--- config.mk ---
export PLATFORM = ihp-sg13g2
export DESIGN_NAME = bf16_to_int_seq
export DESIGN_NICKNAME = d
export VERILOG_FILES = /design/src/rtl/bf16_to_int_seq.sv
export SDC_FILE = /design/constraint.sdc
export NUM_CORES = 1
export LEC_CHECK = 0
export ABC_CLOCK_PERIOD_IN_PS = 4200
export BUFFER_PORTS_ARGS = -buffer_cell sg13g2_buf_2
export CAP_MARGIN = 25
export CORE_UTILIZATION = 25
export CTS_CLUSTER_SIZE = 4
export DETAILED_ROUTE_END_ITERATION = 6
export HOLD_SLACK_MARGIN = 0.02
export MAX_ROUTING_LAYER = Metal4
export SLEW_MARGIN = 25
export SYNTH_ARGS = -nofsm -noshare
export SYNTH_HDL_FRONTEND = slang
export SYNTH_SLANG_ARGS = --single-unit
--- constraint.sdc ---
create_clock -name clk_i -period 4.2 [get_ports clk_i]
set_clock_uncertainty 0.2 [all_clocks]
set_input_delay 0.63 -clock clk_i [delete_from_list [all_inputs] [get_ports clk_i]]
set_output_delay 0.63 -clock clk_i [all_outputs]
set_load 0.01 [all_outputs]
--- src/rtl/bf16_to_int_seq.sv ---
// Multi-cycle bfloat16 -> INT_W integer converter (RNE/RTZ, saturating, NV/NX flags) over valid/ready.
// Define BF16_CVT_FAST_SHIFT_EN for a single-cycle barrel shift; default is a serial one-bit shifter.
module bf16_to_int_seq #(
  parameter int unsigned INT_W = 32
) (
  input  logic             clk_i,
  input  logic             rst_i,
  input  logic             in_valid_i,
  output logic             in_ready_o,
  input  logic [15:0]      op_a_i,
  input  logic             signed_i,
  input  logic             rtz_i,
  output logic             out_valid_o,
  input  logic             out_ready_i,
  output logic [INT_W-1:0] result_o,
  output logic [1:0]       flags_o
);

  localparam int unsigned MAG_W = INT_W + 1;
  localparam int unsigned CNT_W = 5;
  // Biased exponents: e = -1, e = 7 (mantissa already integer-aligned), e = INT_W (overflow)
  localparam logic [7:0] EXP_MIN = 8'd126;
  localparam logic [7:0] EXP_E7  = 8'd134;
  localparam logic [7:0] EXP_SAT = 8'(127 + INT_W);

  localparam logic [INT_W-1:0] SMAX = {1'b0, {(INT_W-1){1'b1}}};
  localparam logic [INT_W-1:0] SMIN = {1'b1, {(INT_W-1){1'b0}}};
  localparam logic [INT_W-1:0] UMAX = {INT_W{1'b1}};
  localparam logic [MAG_W-1:0] LIM_POS = {2'b00, {(INT_W-1){1'b1}}};
  localparam logic [MAG_W-1:0] LIM_NEG = {2'b01, {(INT_W-1){1'b0}}};

  typedef enum logic [1:0] {S_IDLE, S_SHIFT, S_ROUND, S_DONE} state_t;

  state_t             r_state;
  logic [MAG_W-1:0]   r_mag;
  logic               r_g;
  logic               r_s;
  logic               r_sign;
  logic               r_signed;
  logic               r_rtz;
  logic               r_left;
  logic [CNT_W-1:0]   r_cnt;
  logic               r_in_ready;
  logic               r_out_valid;
  logic [INT_W-1:0]   r_result;
  logic [1:0]         r_flags;

  logic               w_sign;
  logic [7:0]         w_exp;
  logic [6:0]         w_frac;
  logic [7:0]         w_mant;
  logic               w_is_nan;
  logic               w_inc;
  logic               w_nx;
  logic [MAG_W-1:0]   w_rmag;
  logic [INT_W-1:0]   w_neg;
  logic [INT_W-1:0]   w_rnd_res;
  logic [1:0]         w_rnd_flg;

  assign w_sign   = op_a_i[15];
  assign w_exp    = op_a_i[14:7];
  assign w_frac   = op_a_i[6:0];
  assign w_mant   = {1'b1, w_frac};
  assign w_is_nan = (w_exp == 8'hFF) && (w_frac != 7'd0);

  assign in_ready_o  = r_in_ready;
  assign out_valid_o = r_out_valid;
  assign result_o    = r_result;
  assign flags_o     = r_flags;

  // Rounding increment and two's-complement of the rounded magnitude
  assign w_inc  = ~r_rtz & r_g & (r_s | r_mag[0]);
  assign w_nx   = r_g | r_s;
  assign w_rmag = r_mag + MAG_W'(w_inc);
  assign w_neg  = INT_W'(0) - w_rmag[INT_W-1:0];

  // Range check of the rounded magnitude against the destination format
  always_comb begin
    w_rnd_res = r_sign ? w_neg : w_rmag[INT_W-1:0];
    w_rnd_flg = {1'b0, w_nx};
    if (r_signed) begin
      if (!r_sign && (w_rmag > LIM_POS)) begin
        w_rnd_res = SMAX;
        w_rnd_flg = 2'b10;
      end else if (r_sign && (w_rmag > LIM_NEG)) begin
        w_rnd_res = SMIN;
        w_rnd_flg = 2'b10;
      end
    end else begin
      if (!r_sign && w_rmag[INT_W]) begin
        w_rnd_res = UMAX;
        w_rnd_flg = 2'b10;
      end else if (r_sign && (w_rmag != MAG_W'(0))) begin
        w_rnd_res = '0;
        w_rnd_flg = 2'b10;
      end
    end
  end

`ifdef BF16_CVT_FAST_SHIFT_EN
  logic [15:0] w_ext;
  // Right shift of the 8-bit mantissa; low byte holds the shifted-out bits for guard/sticky
  assign w_ext = {r_mag[7:0], 8'h00} >> r_cnt;
`endif

  always_ff @(posedge clk_i or posedge rst_i) begin
    if (rst_i) begin
      r_state     <= S_IDLE;
      r_mag       <= '0;
      r_g         <= 1'b0;
      r_s         <= 1'b0;
      r_sign      <= 1'b0;
      r_signed    <= 1'b0;
      r_rtz       <= 1'b0;
      r_left      <= 1'b0;
      r_cnt       <= '0;
      r_in_ready  <= 1'b1;
      r_out_valid <= 1'b0;
      r_result    <= '0;
      r_flags     <= 2'b00;
    end else begin
      case (r_state)
        S_IDLE: begin
          if (in_valid_i && r_in_ready) begin
            r_in_ready <= 1'b0;
            r_sign     <= w_sign;
            r_signed   <= signed_i;
            r_rtz      <= rtz_i;
            r_mag      <= MAG_W'(w_mant);
            r_g        <= 1'b0;
            r_s        <= 1'b0;
            r_left     <= 1'b0;
            r_cnt      <= '0;
            if (w_exp >= EXP_SAT) begin
              // NaN, Inf and finite values too large for any INT_W result
              r_state     <= S_DONE;
              r_out_valid <= 1'b1;
              r_flags     <= 2'b10;
              if (w_sign && !w_is_nan) begin
                r_result <= signed_i ? SMIN : '0;
              end else begin
                r_result <= signed_i ? SMAX : UMAX;
              end
            end else if (w_exp == 8'd0) begin
              r_state     <= S_DONE;
              r_out_valid <= 1'b1;
              r_result    <= '0;
              r_flags     <= {1'b0, (w_frac != 7'd0)};
            end else if (w_exp < EXP_MIN) begin
              r_mag   <= '0;
              r_s     <= 1'b1;
              r_state <= S_ROUND;
            end else if (w_exp == EXP_E7) begin
              r_state <= S_ROUND;
            end else if (w_exp < EXP_E7) begin
              r_cnt   <= CNT_W'(EXP_E7 - w_exp);
              r_state <= S_SHIFT;
            end else begin
              r_cnt   <= CNT_W'(w_exp - EXP_E7);
              r_left  <= 1'b1;
              r_state <= S_SHIFT;
            end
          end
        end
        S_SHIFT: begin
`ifdef BF16_CVT_FAST_SHIFT_EN
          if (r_left) begin
            r_mag <= r_mag << r_cnt;
          end else begin
            r_mag <= MAG_W'(w_ext[15:8]);
            r_g   <= w_ext[7];
            r_s   <= |w_ext[6:0];
          end
          r_cnt   <= '0;
          r_state <= S_ROUND;
`else
          if (r_left) begin
            r_mag <= r_mag << 1;
          end else begin
            r_mag <= r_mag >> 1;
            r_g   <= r_mag[0];
            r_s   <= r_s | r_g;
          end
          r_cnt <= r_cnt - CNT_W'(1);
          if (r_cnt == CNT_W'(1)) begin
            r_state <= S_ROUND;
          end
`endif
        end
        S_ROUND: begin
          r_result    <= w_rnd_res;
          r_flags     <= w_rnd_flg;
          r_out_valid <= 1'b1;
          r_state     <= S_DONE;
        end
        S_DONE: begin
          if (out_ready_i) begin
            r_out_valid <= 1'b0;
            r_in_ready  <= 1'b1;
            r_state     <= S_IDLE;
          end
        end
        default: begin
          r_state     <= S_IDLE;
          r_in_ready  <= 1'b1;
          r_out_valid <= 1'b0;
        end
      endcase
    end
  end

endmodule

==> metrics, run 1 <==
DRT iter0 DRCs 343; H-tree depth 4; fmax 362 MHz; DRT Pass-1 Iters 4; Synth Flop Type dfrbpq_1; Worst Setup SP r_mag[3]; synthesized area per cell roughly 14 um^2; all-layer global routing usage 7.25%; critical path arrival 2730 ps; clk sinks about 80; CORE AREA 0.0457 mm^2; IO Port Bufs 57; antenna violations before repair 0; Final #Nets 944; main combinational cell family by area after synthesis simple AND/OR/NAND/NOR gates; post-cts resize count 0; library cells used by synthesis 35; largest net degree at the start of global routing 17; floorplan row count between 50 and 60; routed wire length ~25 mm; LEAKAGE ~2100 nW; XOR/XNOR Fraction of Synth Area under 10%; unrepaired setup endpoints after global routing no; post-synthesis simple-gate area fraction 22.8%; Yosys reg bits 82; I/O pins 58; root buffer cell buf_8; CTS Buf Count 17; Post-DP HPWL 20.1 mm; Pins Over Slew Limit 0; reg2reg setup slack 1440 ps; FF-to-FF path depth 12; worst reg2reg path startpoint r_mag[3]; setup TNS 0 ps; RD Place Congestion 0.573; clock slew at reported path FFs 30 ps; HP Class reg -> reg; routed vias 6,264; Synth top area share around a third; number of global-route vias before repair around 6,200; synth warn 1; gr ovfl total 0; WP data required 4170 ps; Finished Core Util 27.7%; Worst slew margin between 80% and 90%; Setup crit end kind register; Longest Clk Path Bufs 2; FILL cells 3,146; postcts setup bufs 0; vias per cell 6.71; wire per inst 27.1 um; DIE HEIGHT 252 um; Post-Syn Nets between 800 and 900; status finished with violations; mux cell area share after synthesis 4.18%; end of the worst register-to-register path result_o[14]; Syn Inst Count 858; Setup CP Type reg -> reg; well tap count 0; actual slew at the worst max-slew pin 364 ps; maxcap violations 0; DRC violations left 0; Worst-Skew Late Latency 300 ps; Synth area leaders dfrbpq_1, o21ai_1, a21oi_1; compound-cell area share of the yosys netlist 22.5%; Yosys top cell by area dfrbpq_1; Fin. Hold Viols 0; Final setup violation count 0; Max VDD drop 6.19 mV; effective utilization at floorplan between 20% and 30%; Critical Path Source Type register; die area about 0.063 mm^2; Max FO, Critical Path 8; failing checks max-fanout violations; Post-Syn Area 0.0117 mm^2; Period minus WS final 2760 ps; Cell Count Post-Placement 903; ratio of cells with drive above 1 in the final layout 8.78%; first-pass GRT wire length 39.5 mm; Pwr per Cell Area 306 mW/mm^2; Seq/Total Area, Yosys 34.3%; Layout area overhead 7.91%; Final ANT Viol Nets 0; die width 252 um; fin crit share ~66%; clock tree from TritonCTS built; max-fanout violation count 1; CTS Hold Bufs 0; fin cells between 900 and 1,000; number of diodes 0; CP Capture Point result_o[14]
area by class of cell:
cell class / instances / area [um^2] / share of cell area (%)
Timing Repair Buffer: 148 / 1180 / 9.31
Sequential cell: 82 / 4020 / 31.8
Multi-Input combinational cell: 620 / 6340 / 50.1
Inverter: 53 / 290 / 2.30
Clock buffer: 17 / 749 / 5.93
Clock inverter: 14 / 76.2 / 0.603
cells by family after synthesis:
| kind of cell | after synthesis |
|---|---|
| xor+xnor | 37 |
| buf+inv | 156 |
| flops | 82 |
| compound gates | 260 |
| simple gates | 296 |
| mux | 27 |
worst min-delay path by stage:
stage | from | endpoint | cells after the start
3_5_place_dp | r_s | r_s | 2
6_report | r_s | r_s | 2
5_1_grt | out_valid_o | out_valid_o | 1
4_1_cts | r_s | r_s | 2
2_1_floorplan | r_s | r_s | 2
3_3_place_gp | r_s | r_s | 2
placed cells by master, fill, tap and decap left out, types with 24 or more instances in the layout:
master and count:
dfrbpq_1 82, mux2_1 27, o21ai_1 109, buf_1 91, nor3_1 27, inv_1 66
nand3_1 24, a22oi_1 47, buf_2 57, nor2_1 65, a21oi_1 61, xnor2_1 29
nand2_1 74
critical path: stages (launching register included):
cell and delay (ps):
dfrbpq_1 210, buf_1 200, nand3_1 260, or4_1 250
buf_1 160, nor4_1 220, mux2_1 290, nand2b_1 140
nand2_2 120, buf_1 200, buf_1 200, a22oi_1 100
a21oi_1 100
registers in the layout, indices dropped and copies added, names as in the netlist:
register     count
r_signed         1
r_s              1
r_cnt            5
out_valid_o      1
result_o        32
r_sign           1
flags_o          2
r_rtz            1
r_state          2
in_ready_o       1
r_g              1
r_left           1
r_mag           33
where the power goes:
| group | internal [W] | total, W | switching, W |
|---|---|---|---|
| clock network | 0.000580 | 0.000845 | 0.000264 |
| registers | 0.00143 | 0.00156 | 0.000131 |
| logic | 0.000581 | 0.00146 | 0.000877 |
| total | 0.00259 | 0.00387 | 0.00127 |
Yosys cell counts, types with 23 or more instances:
cell type and n:
a21o_1 23, a21oi_1 61, a22oi_1 47, buf_1 63, dfrbpq_1 82, inv_1 52
mux2_1 27, nand2_1 74, nand3_1 24, nor2_1 65, nor3_1 27, o21ai_1 109
xnor2_1 29
routing by layer:
metal / global-route usage, % / wire (um) / up-vias / share of wire (%)
Metal2: 12.7 / 12700 / 2907 / 50
Metal4: 0.179 / 1030 / 0 / 4.1
Metal5: - / 0 / - / 0
Metal3: 8.56 / 11500 / 177 / 46
Metal1: - / - / 3180 / -
stage by stage:
| stage | instance area, um^2 | hold WS [ps] | worst slack, ps | power, W |
|---|---|---|---|---|
| 2_1_floorplan | 11700 | 73.3 | 1740 | 0.00265 |
| 3_3_place_gp | 11800 | 87.6 | 1480 | 0.00300 |
| 3_5_place_dp | 11800 | 91.3 | 1410 | 0.00302 |
| 4_1_cts | 12600 | 100 | 1510 | 0.00388 |
| 5_1_grt | 12600 | 128 | 1330 | 0.00410 |
| 6_report | 12600 | 103 | 1440 | 0.00387 |
Note: power is estimated with default switching activity, not from simulation.
==> run 2, diff against run 1 <==
--- a/config.mk
+++ b/config.mk
@@ -5,7 +5,7 @@
 export SDC_FILE = /design/constraint.sdc
 export NUM_CORES = 1
 export LEC_CHECK = 0
-export ABC_CLOCK_PERIOD_IN_PS = 4200
+export ABC_CLOCK_PERIOD_IN_PS = 2660
 export BUFFER_PORTS_ARGS = -buffer_cell sg13g2_buf_2
 export CAP_MARGIN = 25
 export CORE_UTILIZATION = 25
==> constraint.sdc (replaced) <==
create_clock -name clk_i -period 2.66 [get_ports clk_i]
set_clock_uncertainty 0.2 [all_clocks]
set_input_delay 0.399 -clock clk_i [delete_from_list [all_inputs] [get_ports clk_i]]
set_output_delay 0.399 -clock clk_i [all_outputs]
set_load 0.01 [all_outputs]
==> run 2 against run 1 <==
  * The run still ends with max-fanout violations unresolved
  * Sequential share of layout area is 0.33 points lower
  * Sequential power up 58%
  * Wire length is 3.7% higher
  * Via count is 2.6% higher
==> metrics, run 2 (synthesis results as in run 1) <==
status finished with violations; failing checks max-fanout violations; RD Place Congestion just over 0.6; maxcap violations 0; DRC violations left 0; WP data required 2630 ps; gr ovfl total 0; CTS Hold Bufs 0; fin crit share 88.0%; Setup crit end kind register; postcts setup bufs 0; actual slew at the worst max-slew pin 607 ps; Worst-Skew Late Latency 300 ps; ratio of cells with drive above 1 in the final layout 8.82%; Setup Slack @ Placement between 300 and 400 ps; Worst slew margin between 70 and 80%; die area 0.0633 mm^2; Top reg by flops r_mag; root buffer cell buf_8; wire per inst approximately 28 um; Layout area overhead 9.06%; die width 252 um; Final setup violation count 0; Longest Clk Path Bufs 2; number of global-route vias before repair 6,454; effective utilization at floorplan 25.6%; critical path arrival 2310 ps; CTS Buf Count 17; Max FO, Critical Path 8; LEAKAGE 2110 nW; all-layer global routing usage 7.54%; Cell Count Post-Placement 921; routed wire length 26.2 mm; first-pass GRT wire length 41.2 mm; Critical Path Source Type register; Period minus WS final 2340 ps; well tap count 0; number of diodes 0; fin cells 952; floorplan row count 56; antenna violations before repair 0; HP Class in -> reg; IO Port Bufs 57; unrepaired setup endpoints after global routing no; fmax 427 MHz; commonest non-fill, non-tap cells in the layout o21ai_1, buf_1, dfrbpq_1, nand2_1, inv_1; setup TNS 0 ps; CORE AREA 0.0457 mm^2; post-cts resize count 0; clk sinks 82; slack of the critical path 319 ps; DRT iter0 DRCs ~370; Post-DP HPWL 21.0 mm; Final #Nets 962; DIE HEIGHT 252 um; DRT Pass-1 Iters 5; H-tree depth 4; max reg flops 33; clock slew at reported path FFs around 30 ps; max-fanout violation count 1; Setup CP Type reg -> reg; commonest non-fill, non-tap cell in the layout o21ai_1; largest net degree at the start of global routing 17; Pwr per Cell Area 482 mW/mm^2; Max VDD drop 6.43 mV; clock tree from TritonCTS built; Fin. Hold Viols 0; Pins Over Slew Limit 0; routed vias 6,428; I/O pins between 50 and 60; Final ANT Viol Nets 0; vias per cell 6.75
## run 2: cell types whose count changed in the layout (fill, tap and decap cells not counted), sizes merged
cell  change
buf      +18
## run 2: critical path, cell delays in order, from the launching register on
cell and delay, ps:
dfrbpq_1 240, nand4_1 260, or4_1 310, nor4_1 210
mux2_1 290, a21oi_1 350, a22oi_1 240, a21oi_1 110
## run 2: stage by stage
step | power [W] | util [%] | instance area, um^2 | hold slack [ps]
2_1_floorplan | 0.00419 | - | 11700 | 73.3
3_3_place_gp | 0.00478 | 26.1 | 12000 | 89.7
3_5_place_dp | 0.00481 | 26.1 | 12000 | 98.6
4_1_cts | 0.00618 | 28.0 | 12800 | 61.9
5_1_grt | 0.00653 | 28.0 | 12800 | 77.3
6_report | 0.00616 | 28.0 | 12800 | 87.0
## run 2: path summary, 6_finish.rpt
| kind | depth (start not counted) | slack [ps] | end | from |
|---|---|---|---|---|
| max | 7 | 320 | result_o[20] | r_mag[7] |
| max reg2reg | 7 | 320 | result_o[20] | r_mag[7] |
| min reg2reg | 1 | 110 | out_valid_o | out_valid_o |
| min in group asynchronous | 2 | 230 | r_signed | rst_i |
| min | 3 | 90 | r_signed | signed_i |
| max in group asynchronous | 5 | 1340 | r_mag[13] | rst_i |
## run 2: where the power goes
group | internal, W | switching, W | total, W
registers | 0.00226 | 0.000193 | 0.00246
clock network | 0.000916 | 0.000429 | 0.00135
logic | 0.000940 | 0.00142 | 0.00236
total | 0.00412 | 0.00204 | 0.00616
## run 2: metal layers
layer   GRT usage [%]  wire, um  up-vias
Metal1              -         -     3231
Metal3           8.85     12000      154
Metal5              -         0        -
Metal2           13.2     13200     3043
Metal4          0.240       974        0
## run 2: cell type report
type | instances | area (um^2)
repair buffers | 166 | 1310
inverters | 53 | 290
multi-input cells | 620 | 6340
fillers | 3151 | 32900
flip-flops and latches | 82 | 4020
clock inverters | 14 | 76.2
clock buffers | 17 | 749
